==> src/rtl/branch_resolve_if.sv <==
// ---------------------------------------------------------------------------
// branch_resolve_if
//   Bundles the fetch-side push channel, the execute-side resolve channel and
//   every result/status output of branch_resolve.
//   master : the fetch/execute environment. It drives push_* and resolve_* and
//            observes the redirect, training, status and statistics outputs.
//   slave  : branch_resolve itself.
// ---------------------------------------------------------------------------
interface branch_resolve_if;
    // push channel (fetch)
    logic        push;
    logic        push_is_jal;
    logic        push_predict;
    logic [31:0] push_target;
    logic [31:0] push_fallthrough;
    // resolve channel (execute)
    logic        resolve;
    logic        resolve_taken;
    logic [31:0] resolve_target;
    // queue status
    logic        full;
    logic        empty;
    // redirect and predictor training
    logic        redirect;
    logic [31:0] redirect_pc;
    logic        train_branch;
    logic        train_result;
    // sticky error flags and statistics
    logic        overflow;
    logic        underflow;
    logic [31:0] stat_branches;
    logic [31:0] stat_mispredicts;

    modport master (
        output push, push_is_jal, push_predict, push_target, push_fallthrough,
        output resolve, resolve_taken, resolve_target,
        input  full, empty, redirect, redirect_pc, train_branch, train_result,
        input  overflow, underflow, stat_branches, stat_mispredicts
    );

    modport slave (
        input  push, push_is_jal, push_predict, push_target, push_fallthrough,
        input  resolve, resolve_taken, resolve_target,
        output full, empty, redirect, redirect_pc, train_branch, train_result,
        output overflow, underflow, stat_branches, stat_mispredicts
    );
endinterface

==> src/rtl/branch_resolve.sv <==
// ---------------------------------------------------------------------------
// branch_resolve
//   In-order queue of branch/JAL predictions between fetch and execute.
//   Fetch pushes each prediction. Execute resolves the oldest one. On a
//   wrong prediction the block pulses redirect with the corrected PC and
//   flushes every younger (wrong-path) entry. Conditional branches produce a
//   training pulse for the predictor. Hit/mispredict statistics are kept.
// Ports
//   clk  : rising-edge clock
//   rst  : asynchronous active-low reset
//   bus  : branch_resolve_if.slave carrying push, resolve, redirect, training,
//          status and statistics signals
// ---------------------------------------------------------------------------
module branch_resolve #(
    parameter int DEPTH = 4,
    parameter int AW    = $clog2(DEPTH)
) (
    input  logic             clk,
    input  logic             rst,
    branch_resolve_if.slave  bus
);

    typedef struct packed {
        logic        is_jal;
        logic        predict;
        logic [31:0] target;
        logic [31:0] fallthrough;
    } entry_t;

    entry_t        mem [DEPTH];
    logic [AW-1:0] wr_ptr;
    logic [AW-1:0] rd_ptr;
    logic [AW:0]   count;

    logic        full;
    logic        empty;
    logic        do_pop;
    logic        do_push;
    logic        mispredict;
    logic        trains;
    logic [31:0] correct_pc;
    entry_t      head;
    entry_t      new_entry;

    logic        redirect_q;
    logic [31:0] redirect_pc_q;
    logic        train_branch_q;
    logic        train_result_q;
    logic        overflow_q;
    logic        underflow_q;
    logic [31:0] stat_branches_q;
    logic [31:0] stat_mispredicts_q;

    assign full  = (count == (AW+1)'(DEPTH));
    assign empty = (count == '0);

    assign head      = mem[rd_ptr];
    assign new_entry = '{is_jal:      bus.push_is_jal,
                         predict:     bus.push_predict,
                         target:      bus.push_target,
                         fallthrough: bus.push_fallthrough};

    // Resolve / mispredict decode on the head entry.
    always_comb begin
        do_pop     = bus.resolve && !empty;
        mispredict = 1'b0;
        trains     = 1'b0;
        correct_pc = bus.resolve_taken ? bus.resolve_target : head.fallthrough;
        if (do_pop) begin
            trains     = !head.is_jal;
            mispredict = (head.predict != bus.resolve_taken) ||
                         (head.predict && bus.resolve_taken &&
                          (head.target != bus.resolve_target));
        end
        // A pop frees a slot this cycle, so a full queue still accepts the
        // push. A mispredict makes any same-cycle push wrong-path.
        do_push = bus.push && (!full || do_pop) && !mispredict;
    end

    // NOTE: the entry storage has no reset; pointers and count define which
    // slots are valid, so clearing the array would only cost flops.
    always_ff @(posedge clk) begin
        if (do_push) begin
            mem[wr_ptr] <= new_entry;
        end
    end

    always_ff @(posedge clk or negedge rst) begin
        if (!rst) begin
            wr_ptr <= '0;
            rd_ptr <= '0;
            count  <= '0;
        end else if (mispredict) begin
            wr_ptr <= '0;
            rd_ptr <= '0;
            count  <= '0;
        end else begin
            if (do_push) wr_ptr <= wr_ptr + AW'(1);
            if (do_pop)  rd_ptr <= rd_ptr + AW'(1);
            unique case ({do_push, do_pop})
                2'b10:   count <= count + (AW+1)'(1);
                2'b01:   count <= count - (AW+1)'(1);
                default: count <= count;
            endcase
        end
    end

    always_ff @(posedge clk or negedge rst) begin
        if (!rst) begin
            redirect_q         <= 1'b0;
            redirect_pc_q      <= '0;
            train_branch_q     <= 1'b0;
            train_result_q     <= 1'b0;
            overflow_q         <= 1'b0;
            underflow_q        <= 1'b0;
            stat_branches_q    <= '0;
            stat_mispredicts_q <= '0;
        end else begin
            redirect_q     <= mispredict;
            train_branch_q <= trains;
            if (mispredict) begin
                redirect_pc_q      <= correct_pc;
                stat_mispredicts_q <= stat_mispredicts_q + 32'd1;
            end
            if (trains) begin
                train_result_q  <= bus.resolve_taken;
                stat_branches_q <= stat_branches_q + 32'd1;
            end
            // A push dropped as wrong-path is not an overflow.
            if (bus.push && full && !do_pop) overflow_q <= 1'b1;
            if (bus.resolve && empty)        underflow_q <= 1'b1;
        end
    end

    assign bus.full             = full;
    assign bus.empty            = empty;
    assign bus.redirect         = redirect_q;
    assign bus.redirect_pc      = redirect_pc_q;
    assign bus.train_branch     = train_branch_q;
    assign bus.train_result     = train_result_q;
    assign bus.overflow         = overflow_q;
    assign bus.underflow        = underflow_q;
    assign bus.stat_branches    = stat_branches_q;
    assign bus.stat_mispredicts = stat_mispredicts_q;

endmodule

==> src/flat_wrapper.sv <==
// flat-port wrapper written by rule: the top's interface ports become plain ports
module branch_resolve_flat 
#(
    parameter int DEPTH = 4,
    parameter int AW    = $clog2(DEPTH)
)
  (clk, rst, bus_push, bus_push_is_jal, bus_push_predict, bus_push_target, bus_push_fallthrough, bus_resolve, bus_resolve_taken, bus_resolve_target, bus_full, bus_empty, bus_redirect, bus_redirect_pc, bus_train_branch, bus_train_result, bus_overflow, bus_underflow, bus_stat_branches, bus_stat_mispredicts);
  branch_resolve_if bus_i ();
  input  logic clk;
  input  logic rst;
  input wire logic [$bits(bus_i.push)-1:0] bus_push;
  input wire logic [$bits(bus_i.push_is_jal)-1:0] bus_push_is_jal;
  input wire logic [$bits(bus_i.push_predict)-1:0] bus_push_predict;
  input wire logic [$bits(bus_i.push_target)-1:0] bus_push_target;
  input wire logic [$bits(bus_i.push_fallthrough)-1:0] bus_push_fallthrough;
  input wire logic [$bits(bus_i.resolve)-1:0] bus_resolve;
  input wire logic [$bits(bus_i.resolve_taken)-1:0] bus_resolve_taken;
  input wire logic [$bits(bus_i.resolve_target)-1:0] bus_resolve_target;
  output wire logic [$bits(bus_i.full)-1:0] bus_full;
  output wire logic [$bits(bus_i.empty)-1:0] bus_empty;
  output wire logic [$bits(bus_i.redirect)-1:0] bus_redirect;
  output wire logic [$bits(bus_i.redirect_pc)-1:0] bus_redirect_pc;
  output wire logic [$bits(bus_i.train_branch)-1:0] bus_train_branch;
  output wire logic [$bits(bus_i.train_result)-1:0] bus_train_result;
  output wire logic [$bits(bus_i.overflow)-1:0] bus_overflow;
  output wire logic [$bits(bus_i.underflow)-1:0] bus_underflow;
  output wire logic [$bits(bus_i.stat_branches)-1:0] bus_stat_branches;
  output wire logic [$bits(bus_i.stat_mispredicts)-1:0] bus_stat_mispredicts;
  assign bus_i.push = bus_push;
  assign bus_i.push_is_jal = bus_push_is_jal;
  assign bus_i.push_predict = bus_push_predict;
  assign bus_i.push_target = bus_push_target;
  assign bus_i.push_fallthrough = bus_push_fallthrough;
  assign bus_i.resolve = bus_resolve;
  assign bus_i.resolve_taken = bus_resolve_taken;
  assign bus_i.resolve_target = bus_resolve_target;
  assign bus_full = bus_i.full;
  assign bus_empty = bus_i.empty;
  assign bus_redirect = bus_i.redirect;
  assign bus_redirect_pc = bus_i.redirect_pc;
  assign bus_train_branch = bus_i.train_branch;
  assign bus_train_result = bus_i.train_result;
  assign bus_overflow = bus_i.overflow;
  assign bus_underflow = bus_i.underflow;
  assign bus_stat_branches = bus_i.stat_branches;
  assign bus_stat_mispredicts = bus_i.stat_mispredicts;
  branch_resolve #(.DEPTH(DEPTH), .AW(AW)) u_core (.clk(clk), .rst(rst), .bus(bus_i));
endmodule
==> config.mk <==
export PLATFORM = asap7
export DESIGN_NAME = branch_resolve_flat
export DESIGN_NICKNAME = d
export VERILOG_FILES = /design/src/rtl/branch_resolve_if.sv /design/src/rtl/branch_resolve.sv /design/src/flat_wrapper.sv
export SDC_FILE = /design/constraint.sdc
export NUM_CORES = 1
export LEC_CHECK = 0
export BUFFER_PORTS_ARGS = -buffer_cell BUFx2_ASAP7_75t_R
export CAP_MARGIN = 20
export CORE_UTILIZATION = 35
export CORNER = TC
export CTS_CLUSTER_SIZE = 28
export DETAILED_ROUTE_END_ITERATION = 6
export PLACE_DENSITY = 0.57
export SLEW_MARGIN = 20
export SYNTH_ARGS = -nofsm -noshare
export SYNTH_HDL_FRONTEND = slang
export SYNTH_SLANG_ARGS = --single-unit
export TNS_END_PERCENT = 1
==> constraint.sdc <==
# times in ps, capacitances in fF
create_clock -name clk -period 1120 [get_ports clk]
set_input_delay 336 -clock clk [delete_from_list [all_inputs] [get_ports clk]]
set_output_delay 336 -clock clk [all_outputs]
set_load 1 [all_outputs]
==> flow_metrics.py, run 1 <==
metrics = {
    "timing": {
        "relSlewSlack": 0.243,
        "setup_tns_ps": 0,
        "hold_viol": 0,
        "min_period_ps": 916,
        "worst_pin_slew_ps": 242,
        "finalSetupViolCount": 0,
        "hold-worst-slack_ps": 52.4,
        "fin_worst_skew_ps": 12.1,
        "post-route-period-util": 0.818,
        "fmax_ghz": 1.09,
        "slew_violations": 0,
        "rsz0062_at_grt": "no",
    },
    "worst_setup_path": {
        "timing.rr.end": "u_core.bus.redirect_pc[31]",
        "worst-path-max-fanout": 87,
        "critPathArrivalTime_ps": 988,
        "crit_top_cell": "BUFx6f",
        "end_kind": "flip-flop",
        "cp-startpoint": "u_core.rd_ptr[1]",
        "slowest_delay_ps": 126,
        "reg2reg_depth": 13,
        "critPathCapture": "u_core.bus.redirect_pc[31]",
        "reg2reg_from": "u_core.rd_ptr[1]",
        "critPathLaunchType": "flip-flop",
        "crit_chain": "BUFx6f -> INVx2 -> BUFx6f -> OA211x2 -> OA21x2 -> OR5x1 -> OR5x1 -> OR4x1 -> OR3x1 -> BUFx6f -> NAND2x1 -> BUFx3 -> AO21x1",
        "cp.required_ps": 1192,
        "slowest_stage": "NAND2x1",
        "r2r_setup_slack_ps": 204,
        "critical_path_class": "reg -> reg",
    },
    "synth": {
        "async_flop_share": 0.290,
        "netlist-cell-type-count": 37,
        "postSynthCellCount": 2006,
        "netlist_area_um2": 293,
        "synth-warning-count": 1,
        "yosysSeqAreaShare": 0.403,
        "syn_avg_cell_area_um2": 0.146,
        "synth_seq_cells": 372,
        "synth_ff_type": "DFFHQNx1",
    },
    "placed_design": {
        "placed_area_um2": 310,
        "dp_hpwl_mm": 5.07,
        "portBuffers": 205,
        "gp_congestion": 0.545,
    },
    "finish": {
        "drive_gt1_frac": 0.255,
        "antenna_cells": 0,
        "nFillCells": 3967,
        "syn2layout_area_growth_pct": 10.2,
        "final_cell_mix": "AOI21x1, AOI211x1, DFFHQNx1",
        "final_common_cell": "AOI21x1",
        "design_area_um2": 323,
        "fin_nets": 2295,
    },
    "clock_tree": {
        "path_clk_slew_ps": 18,
        "numCtsBuffers": 22,
        "clk_latency_ps": 96,
        "postCtsHoldBufs": 0,
        "cts_setup_buffers": 0,
        "cts_root_buf": "BUFx8",
        "cts_sinks": 372,
        "h-tree-depth": 1,
        "cts_resized": 0,
        "cts_tree": "done",
        "clk_path_buf_depth": 3,
    },
    "power_and_ir_drop": {
        "ir_drop_mv": 2.18,
        "leakage_nw": 240,
        "power_density_nw_per_um2": 5960,
    },
    "routing": {
        "top_layer_used": "M5",
        "routedWlPerCell_um": 3.12,
        "vias": 20200,
        "finalWirelength_mm": 7.72,
        "drtIter0Drc": 373,
        "drc": 0,
        "viasPerCell": 8.15,
        "wl_m3_mm": 3.86,
        "ant_nets": 0,
        "wl_m4_um": 593,
        "wl_m2_mm": 3.04,
        "drtPass1Iterations": 4,
    },
    "die": {
        "die-area_um2": 957,
        "io_pins": 206,
        "die_w_um": 30.9,
        "die_h_um": 30.9,
        "coreArea_um2": 827,
        "rows": 106,
        "initial_utilization": 0.354,
    },
    "flow_run": {
        "drv_cap": 0,
    },
    "global_routing": {
        "overflow": 0,
        "grt_pass1_vias": 18000,
        "grt_pass1_wl_mm": 11.2,
        "grt.total_usage": 0.0942,
        "grt_max_degree": 173,
    },
    "status": {
        "status": "finished, final reports clean",
    },
    "hold_path": {
        "hp-class": "reg -> reg",
    },
}
## routing by layer
layer,up-vias,global-route usage
M1,7313,-
M7,-,0
M6,0,0
M3,984,0.197
M2,11700,0.220
M5,0,0.0181
M4,163,0.0226
## registers in the layout, indices dropped and copies added, names as in the netlist, 2 cells and up
signal / cells
u_core.bus.redirect_pc: 32
u_core.wr_ptr: 2
u_core.bus.stat_branches: 32
u_core.count: 3
u_core.rd_ptr: 2
u_core.mem: 264
u_core.bus.stat_mispredicts: 32
## through the flow
| step | instances | utilization | total power, mW | worst slack [ps] |
|---|---|---|---|---|
| 2_1_floorplan | 2113 | - | 1.47 | 403 |
| 3_3_place_gp | 2423 | 0.374 | 1.60 | 238 |
| 3_5_place_dp | 2425 | 0.375 | 1.62 | 233 |
| 4_1_cts | 2465 | 0.386 | 1.91 | 240 |
| 5_1_grt | 2474 | 0.390 | 1.99 | 191 |
| 6_report | 2474 | 0.390 | 1.93 | 204 |
## power breakdown
group          internal [mW]  switching (mW)  total [mW]
sequential             0.670           0.123       0.794
combinational          0.374           0.451       0.825
clock                  0.162           0.145       0.307
## final cells by class
type,instances,area [um^2],area share
Multi-Input combinational cell,1237,152,0.470
Sequential cell,372,118,0.365
Timing Repair Buffer,240,22.3,0.0690
Inverter,211,9.27,0.0287
Clock buffer,34,8.57,0.0266
Tap cell,266,7.76,0.0240
Tie cell,108,4.72,0.0146
Clock inverter,6,0.554,0.00172
## worst min-delay path by stage
stage                      startpoint                 to  slack, ps  cells after the start
floorplan           u_core.mem[0][32]  u_core.mem[0][32]         51                      1
detailed placement  u_core.mem[0][47]  u_core.mem[0][47]         53                      1
CTS                 u_core.mem[0][47]  u_core.mem[0][47]         53                      1
global route        u_core.mem[0][48]  u_core.mem[0][48]         53                      1
global placement    u_core.mem[0][47]  u_core.mem[0][47]         52                      1
finish              u_core.mem[0][47]  u_core.mem[0][47]         52                      1
## synth_stat cells, drive strengths merged, types with 11 or more instances
master     count  area, um^2
OR5           15        1.75
OA21          41        4.18
AND2          50        4.37
OR2           18        1.57
XNOR2         64        10.3
OAI21         15        1.75
AND4          11        1.12
BUF          185        14.0
AOI21        275        32.1
NAND2        103        9.01
INV          211        9.24
OR3           60        5.25
OR4           19        1.94
XOR2          13        2.08
AOI211       264        46.2
AND3          65        5.69
DFFHQN       264        77.0
DFFASRHQN    108        40.9
NOR2          19        1.66
OA211         87        10.1
AO21          84        7.35
## worst max-delay path, delay by kind of cell, from the launching register on
family                 cells  cell delay, ps
and+or+nand+nor            5             310
AOI/OAI and AO/OA          3             112
DFF                        1              59
buffers and inverters      5             332
## logic make-up (layout without fill, tap and decap cells)
group / after synthesis / in the layout / synth area share
AO/OA/AOI/OAI: 780 / 780 / 0.355
XOR/XNOR: 77 / 77 / 0.0422
buffers and inverters: 396 / 491 / 0.0794
flip-flops: 372 / 372 / 0.403
other: 1 / 108 / 0.000149
AND/OR/NAND/NOR: 380 / 380 / 0.120
Note: power is estimated with default switching activity, not from simulation.
==> run 2, diff against run 1 <==
--- a/config.mk
+++ b/config.mk
@@ -11,7 +11,7 @@
 export CORNER = TC
 export CTS_CLUSTER_SIZE = 28
 export DETAILED_ROUTE_END_ITERATION = 6
-export PLACE_DENSITY = 0.57
+export PLACE_DENSITY = 0.59
 export SLEW_MARGIN = 20
 export SYNTH_ARGS = -nofsm -noshare
 export SYNTH_HDL_FRONTEND = slang
==> constraint.sdc (replaced) <==
# times in ps, capacitances in fF
create_clock -name clk -period 770 [get_ports clk]
set_input_delay 231 -clock clk [delete_from_list [all_inputs] [get_ports clk]]
set_output_delay 231 -clock clk [all_outputs]
set_load 1 [all_outputs]
==> flow_metrics.py, run 2 (synthesis results as in run 1) <==
metrics = {
    "finish": {
        "syn2layout_area_growth_pct": 9.67,
        "final_cell_mix": "AOI21x1, AOI211x1, DFFHQNx1",
        "drive_gt1_frac": 0.256,
        "antenna_cells": 0,
        "largest_register": "u_core.mem",
        "largest_reg_flops": 264,
        "final_common_cell": "AOI21x1",
        "stdcell_count": 2476,
        "fin_nets": 2297,
    },
    "clock_tree": {
        "numCtsBuffers": 22,
        "postCtsHoldBufs": 0,
        "clk_latency_ps": 98,
        "path_clk_slew_ps": 17,
        "h-tree-depth": 1,
        "clk_path_buf_depth": 3,
        "cts_root_buf": "BUFx8",
        "cts_tree": "done",
        "cts_sinks": 372,
        "cts_setup_buffers": 0,
        "cts_resized": 0,
    },
    "timing": {
        "relSlewSlack": 0.0811,
        "post-route-period-util": 0.930,
        "min_period_ps": 716,
        "fmax_ghz": 1.40,
        "worst_pin_slew_ps": 294,
        "setup_tns_ps": 0,
        "finalSetupViolCount": 0,
        "rsz0062_at_grt": "no",
        "slew_violations": 0,
        "hold_viol": 0,
        "hold-worst-slack_ps": 52.2,
        "fin_worst_skew_ps": 12.9,
    },
    "power_and_ir_drop": {
        "leakage_nw": 235,
        "ir_drop_mv": 3.83,
        "total_power_mw": 2.78,
        "power_density_nw_per_um2": 8650,
    },
    "routing": {
        "drtIter0Drc": 402,
        "wl_m3_mm": 3.80,
        "finalWirelength_mm": 7.69,
        "wl_m2_mm": 2.96,
        "ant_nets": 0,
        "routedWlPerCell_um": 3.11,
        "vias": 20300,
        "drtPass1Iterations": 4,
        "wl_m4_um": 660,
        "drc": 0,
        "viasPerCell": 8.21,
    },
    "die": {
        "die-area_um2": 957,
        "die_w_um": 30.9,
        "rows": 106,
        "initial_utilization": 0.354,
        "coreArea_um2": 827,
        "io_pins": 206,
        "die_h_um": 30.9,
    },
    "global_routing": {
        "grt_util_m3": 0.194,
        "grt_pass1_wl_mm": 11.2,
        "grt.total_usage": 0.0940,
        "grt_pass1_vias": 18100,
        "overflow": 0,
        "grt_max_degree": 147,
        "m2_usage": 0.218,
        "grt.busiest_layer": "M2",
        "grtUsagem4": 0.0233,
    },
    "placed_design": {
        "portBuffers": 205,
        "dpl.cell_count": 2433,
        "gp_congestion": 0.543,
        "dp_hpwl_mm": 5.10,
    },
    "worst_setup_path": {
        "critPathLaunchType": "flip-flop",
        "critPathArrivalTime_ps": 799,
        "worst-path-max-fanout": 77,
        "end_kind": "flip-flop",
        "cp.required_ps": 853,
        "critical_path_class": "reg -> reg",
    },
    "hold_path": {
        "hp-class": "reg -> reg",
    },
    "status": {
        "status": "finished, final reports clean",
    },
    "flow_run": {
        "drv_cap": 0,
    },
}
[run 2: cell count changes in the layout (fill, tap and decap cells not counted), moves of 2 or more]
cell,delta
BUFx10,+3
BUFx16f,-3
BUFx2,-3
BUFx24,-5
BUFx6f,+8
BUFx8,-2
INVx3,+4
INVx4,-4
[run 2: final cells by class]
cell class                 count  area (um^2)
fill                        3907          506
multi-input combinational   1237          152
sequential                   372          118
timing repair buffer         242         20.8
tap                          266         7.76
tie                          108         4.72
clock inverter                 9        0.977
inverter                     211         9.27
clock buffer                  31         8.09
[run 2: through the flow]
step	worst slack, ps	utilization	instance area [um^2]
floorplan	158	-	298
global placement	93.3	0.376	311
detailed placement	84.3	0.376	311
CTS	122	0.387	320
global route	64.5	0.389	321
finish	54.2	0.389	321
[run 2: path summary, 6_finish.rpt]
path,startpoint,end,slack (ps),depth (start not counted)
min in group asynchronous,rst,u_core.bus.stat_branches[23],162,1
min,u_core.mem[1][39],u_core.mem[1][39],52,1
max in group asynchronous,rst,u_core.bus.redirect_pc[13],448,2
max reg2reg,u_core.rd_ptr[0],u_core.bus.redirect_pc[23],54,13
min reg2reg,u_core.mem[1][39],u_core.mem[1][39],52,1
max,u_core.rd_ptr[0],u_core.bus.redirect_pc[23],54,13
[run 2: worst max-delay path: stages (launching register included)]
cell and delay [ps]:
DFFASRHQNx1 69, BUFx10 39, BUFx24 52, OA211x2 66, AO21x1 26, XOR2x2 28
OR4x1 39, OR5x1 59, OR3x1 58, BUFx6f 36, BUFx24 36, BUFx24 39
AND3x1 32, AO21x1 23
[run 2: where the power goes]
group / total (mW) / internal, mW / switching, mW
sequential: 1.15 / 0.975 / 0.179
clock: 0.438 / 0.225 / 0.214
combinational: 1.19 / 0.529 / 0.656
[run 2: per-layer routing]
| layer | share of wire | vias up |
|---|---|---|
| M1 | - | 7317 |
| M2 | 0.38 | 11700 |
| M3 | 0.49 | 1118 |
| M4 | 0.086 | 152 |
| M5 | 0.035 | 0 |
| M6 | 0 | 0 |
| M7 | 0 | - |
==> run 3, diff against run 2 <==
--- a/config.mk
+++ b/config.mk
@@ -7,11 +7,13 @@
 export LEC_CHECK = 0
 export BUFFER_PORTS_ARGS = -buffer_cell BUFx2_ASAP7_75t_R
 export CAP_MARGIN = 20
+export CELL_PAD_IN_SITES_DETAIL_PLACEMENT = 0
+export CELL_PAD_IN_SITES_GLOBAL_PLACEMENT = 1
 export CORE_UTILIZATION = 35
 export CORNER = TC
 export CTS_CLUSTER_SIZE = 28
 export DETAILED_ROUTE_END_ITERATION = 6
-export PLACE_DENSITY = 0.59
+export PLACE_DENSITY = 0.68
 export SLEW_MARGIN = 20
 export SYNTH_ARGS = -nofsm -noshare
 export SYNTH_HDL_FRONTEND = slang
==> flow_metrics.py, run 3 (synthesis results as in run 1) <==
metrics = {
    "power_and_ir_drop": {
        "ir_drop_mv": 3.74,
        "leakage_nw": 240,
        "power_density_nw_per_um2": 8750,
    },
    "global_routing": {
        "grt_pass1_vias": 17700,
        "grt.total_usage": 0.0929,
        "overflow": 0,
        "grt_pass1_wl_mm": 11.1,
        "grt_max_degree": 170,
    },
    "finish": {
        "final_cell_mix": "AOI21x1, AOI211x1, DFFHQNx1",
        "largest_register": "u_core.mem",
        "fin_nets": 2298,
        "largest_reg_flops": 264,
        "drive_gt1_frac": 0.257,
        "syn2layout_area_growth_pct": 10.5,
        "final_common_cell": "AOI21x1",
        "antenna_cells": 0,
    },
    "worst_setup_path": {
        "critPathLaunchType": "flip-flop",
        "worst-path-max-fanout": 162,
        "critPathArrivalTime_ps": 817,
        "cp.required_ps": 853,
        "critical_path_class": "reg -> reg",
        "crit_chain": "BUFx10 -> BUFx24 -> OA211x2 -> AO21x1 -> XOR2x2 -> OR4x1 -> OR5x1 -> OR3x1 -> BUFx24 -> AOI211x1 -> AOI21x1",
        "slowest_stage": "DFFASRHQNx1",
        "end_kind": "flip-flop",
        "slowest_delay_ps": 69,
        "crit_top_cell": "BUFx24",
    },
    "die": {
        "die-area_um2": 957,
        "initial_utilization": 0.354,
        "io_pins": 206,
        "die_h_um": 30.9,
        "die_w_um": 30.9,
        "rows": 106,
        "coreArea_um2": 827,
    },
    "clock_tree": {
        "cts_root_buf": "BUFx8",
        "clk_latency_ps": 100,
        "cts_sinks": 372,
        "h-tree-depth": 1,
        "cts_tree": "done",
        "postCtsHoldBufs": 0,
        "path_clk_slew_ps": 18,
        "cts_setup_buffers": 0,
        "numCtsBuffers": 23,
        "clk_path_buf_depth": 3,
        "cts_resized": 0,
    },
    "timing": {
        "slew_violations": 51,
        "hold_viol": 0,
        "relSlewSlack": -0.111,
        "fin_worst_skew_ps": 13.4,
        "finalSetupViolCount": 0,
        "post-route-period-util": 0.954,
        "rsz0062_at_grt": "no",
        "setup_tns_ps": 0,
        "setup_slack_ps": 35.6,
        "fmax_ghz": 1.36,
        "min_period_ps": 734,
        "worst_pin_slew_ps": 356,
    },
    "routing": {
        "drtIter0Drc": 420,
        "drc": 0,
        "vias": 20100,
        "finalWirelength_mm": 7.62,
        "ant_nets": 0,
        "wl_m2_mm": 3.04,
        "viasPerCell": 8.10,
        "wl_m3_mm": 3.69,
        "routedWlPerCell_um": 3.07,
        "wl_m4_um": 618,
        "drtPass1Iterations": 4,
    },
    "status": {
        "status": "finished, violations left",
        "violations": "slew limit",
    },
    "placed_design": {
        "portBuffers": 205,
        "gp_congestion": 0.548,
        "dpl_worst_slack_ps": 112,
        "dp_hpwl_mm": 5.00,
    },
    "flow_run": {
        "drv_cap": 0,
    },
    "hold_path": {
        "hp-class": "reg -> reg",
    },
}
## run 3: changes by cell type in the layout (fill, tap and decap cells not counted)
cell | previous run | this run
CKINVDCx5p33 | 1 | 0
INVx5 | 3 | 0
INVx6 | 0 | 1
BUFx10 | 7 | 10
INVx2 | 4 | 3
INVx3 | 4 | 5
INVx8 | 0 | 1
BUFx24 | 3 | 8
CKINVDCx14 | 0 | 1
BUFx3 | 12 | 10
BUFx6f | 20 | 19
BUFx2 | 207 | 205
## run 3: metal layers
metal / part of all wire / vias up / global-route usage
M3: 0.48 / 1066 / 0.187
M1: - / 7319 / -
M5: 0.035 / 0 / 0.0213
M7: 0 / - / 0
M2: 0.40 / 11500 / 0.223
M4: 0.081 / 151 / 0.0205
M6: 0 / 0 / 0
## run 3: critical path, delay by kind of cell, from the launching register on
kind,cells,cell delay (ps)
xor+xnor,1,32
compound gates,4,155
simple gates,3,156
buf+inv,3,140
flops,1,69
## run 3: per-stage QoR
step                      total power, mW  utilization  cells  instance area (um^2)  hold slack [ps]
after CTS                            2.82        0.389   2473                   321             52.6
final                                2.83        0.391   2478                   324             52.2
after floorplan                      2.14            -   2113                   298             50.9
after global placement               2.33        0.376   2431                   311             52.1
after detailed placement             2.35        0.376   2431                   311             52.7
after global routing                 2.93        0.391   2478                   324             52.8
## run 3: final timing paths
check | slack (ps) | end | start | cells after the start
setup reg to reg | 36 | u_core.mem[0][44] | u_core.rd_ptr[0] | 11
hold reg to reg | 52 | u_core.mem[1][33] | u_core.mem[1][33] | 1
setup / recovery | 36 | u_core.mem[0][44] | u_core.rd_ptr[0] | 11
min in group asynchronous | 154 | u_core.bus.stat_branches[27] | rst | 1
max in group asynchronous | 445 | u_core.bus.redirect_pc[20] | rst | 2
hold / removal | 52 | u_core.mem[1][33] | u_core.mem[1][33] | 1
## run 3: layout make-up
cell class | count | area (um^2)
multi-input cells | 1237 | 152
fillers | 3910 | 503
well taps | 266 | 7.76
inverters | 211 | 9.27
flip-flops and latches | 372 | 118
clock inverters | 8 | 1.04
tie cells | 108 | 4.72
clock buffers | 34 | 9.43
repair buffers | 242 | 21.8
## run 3: where the power goes
part,switching [mW],internal [mW]
Sequential,0.179,0.975
Clock,0.220,0.266
Combinational,0.651,0.541
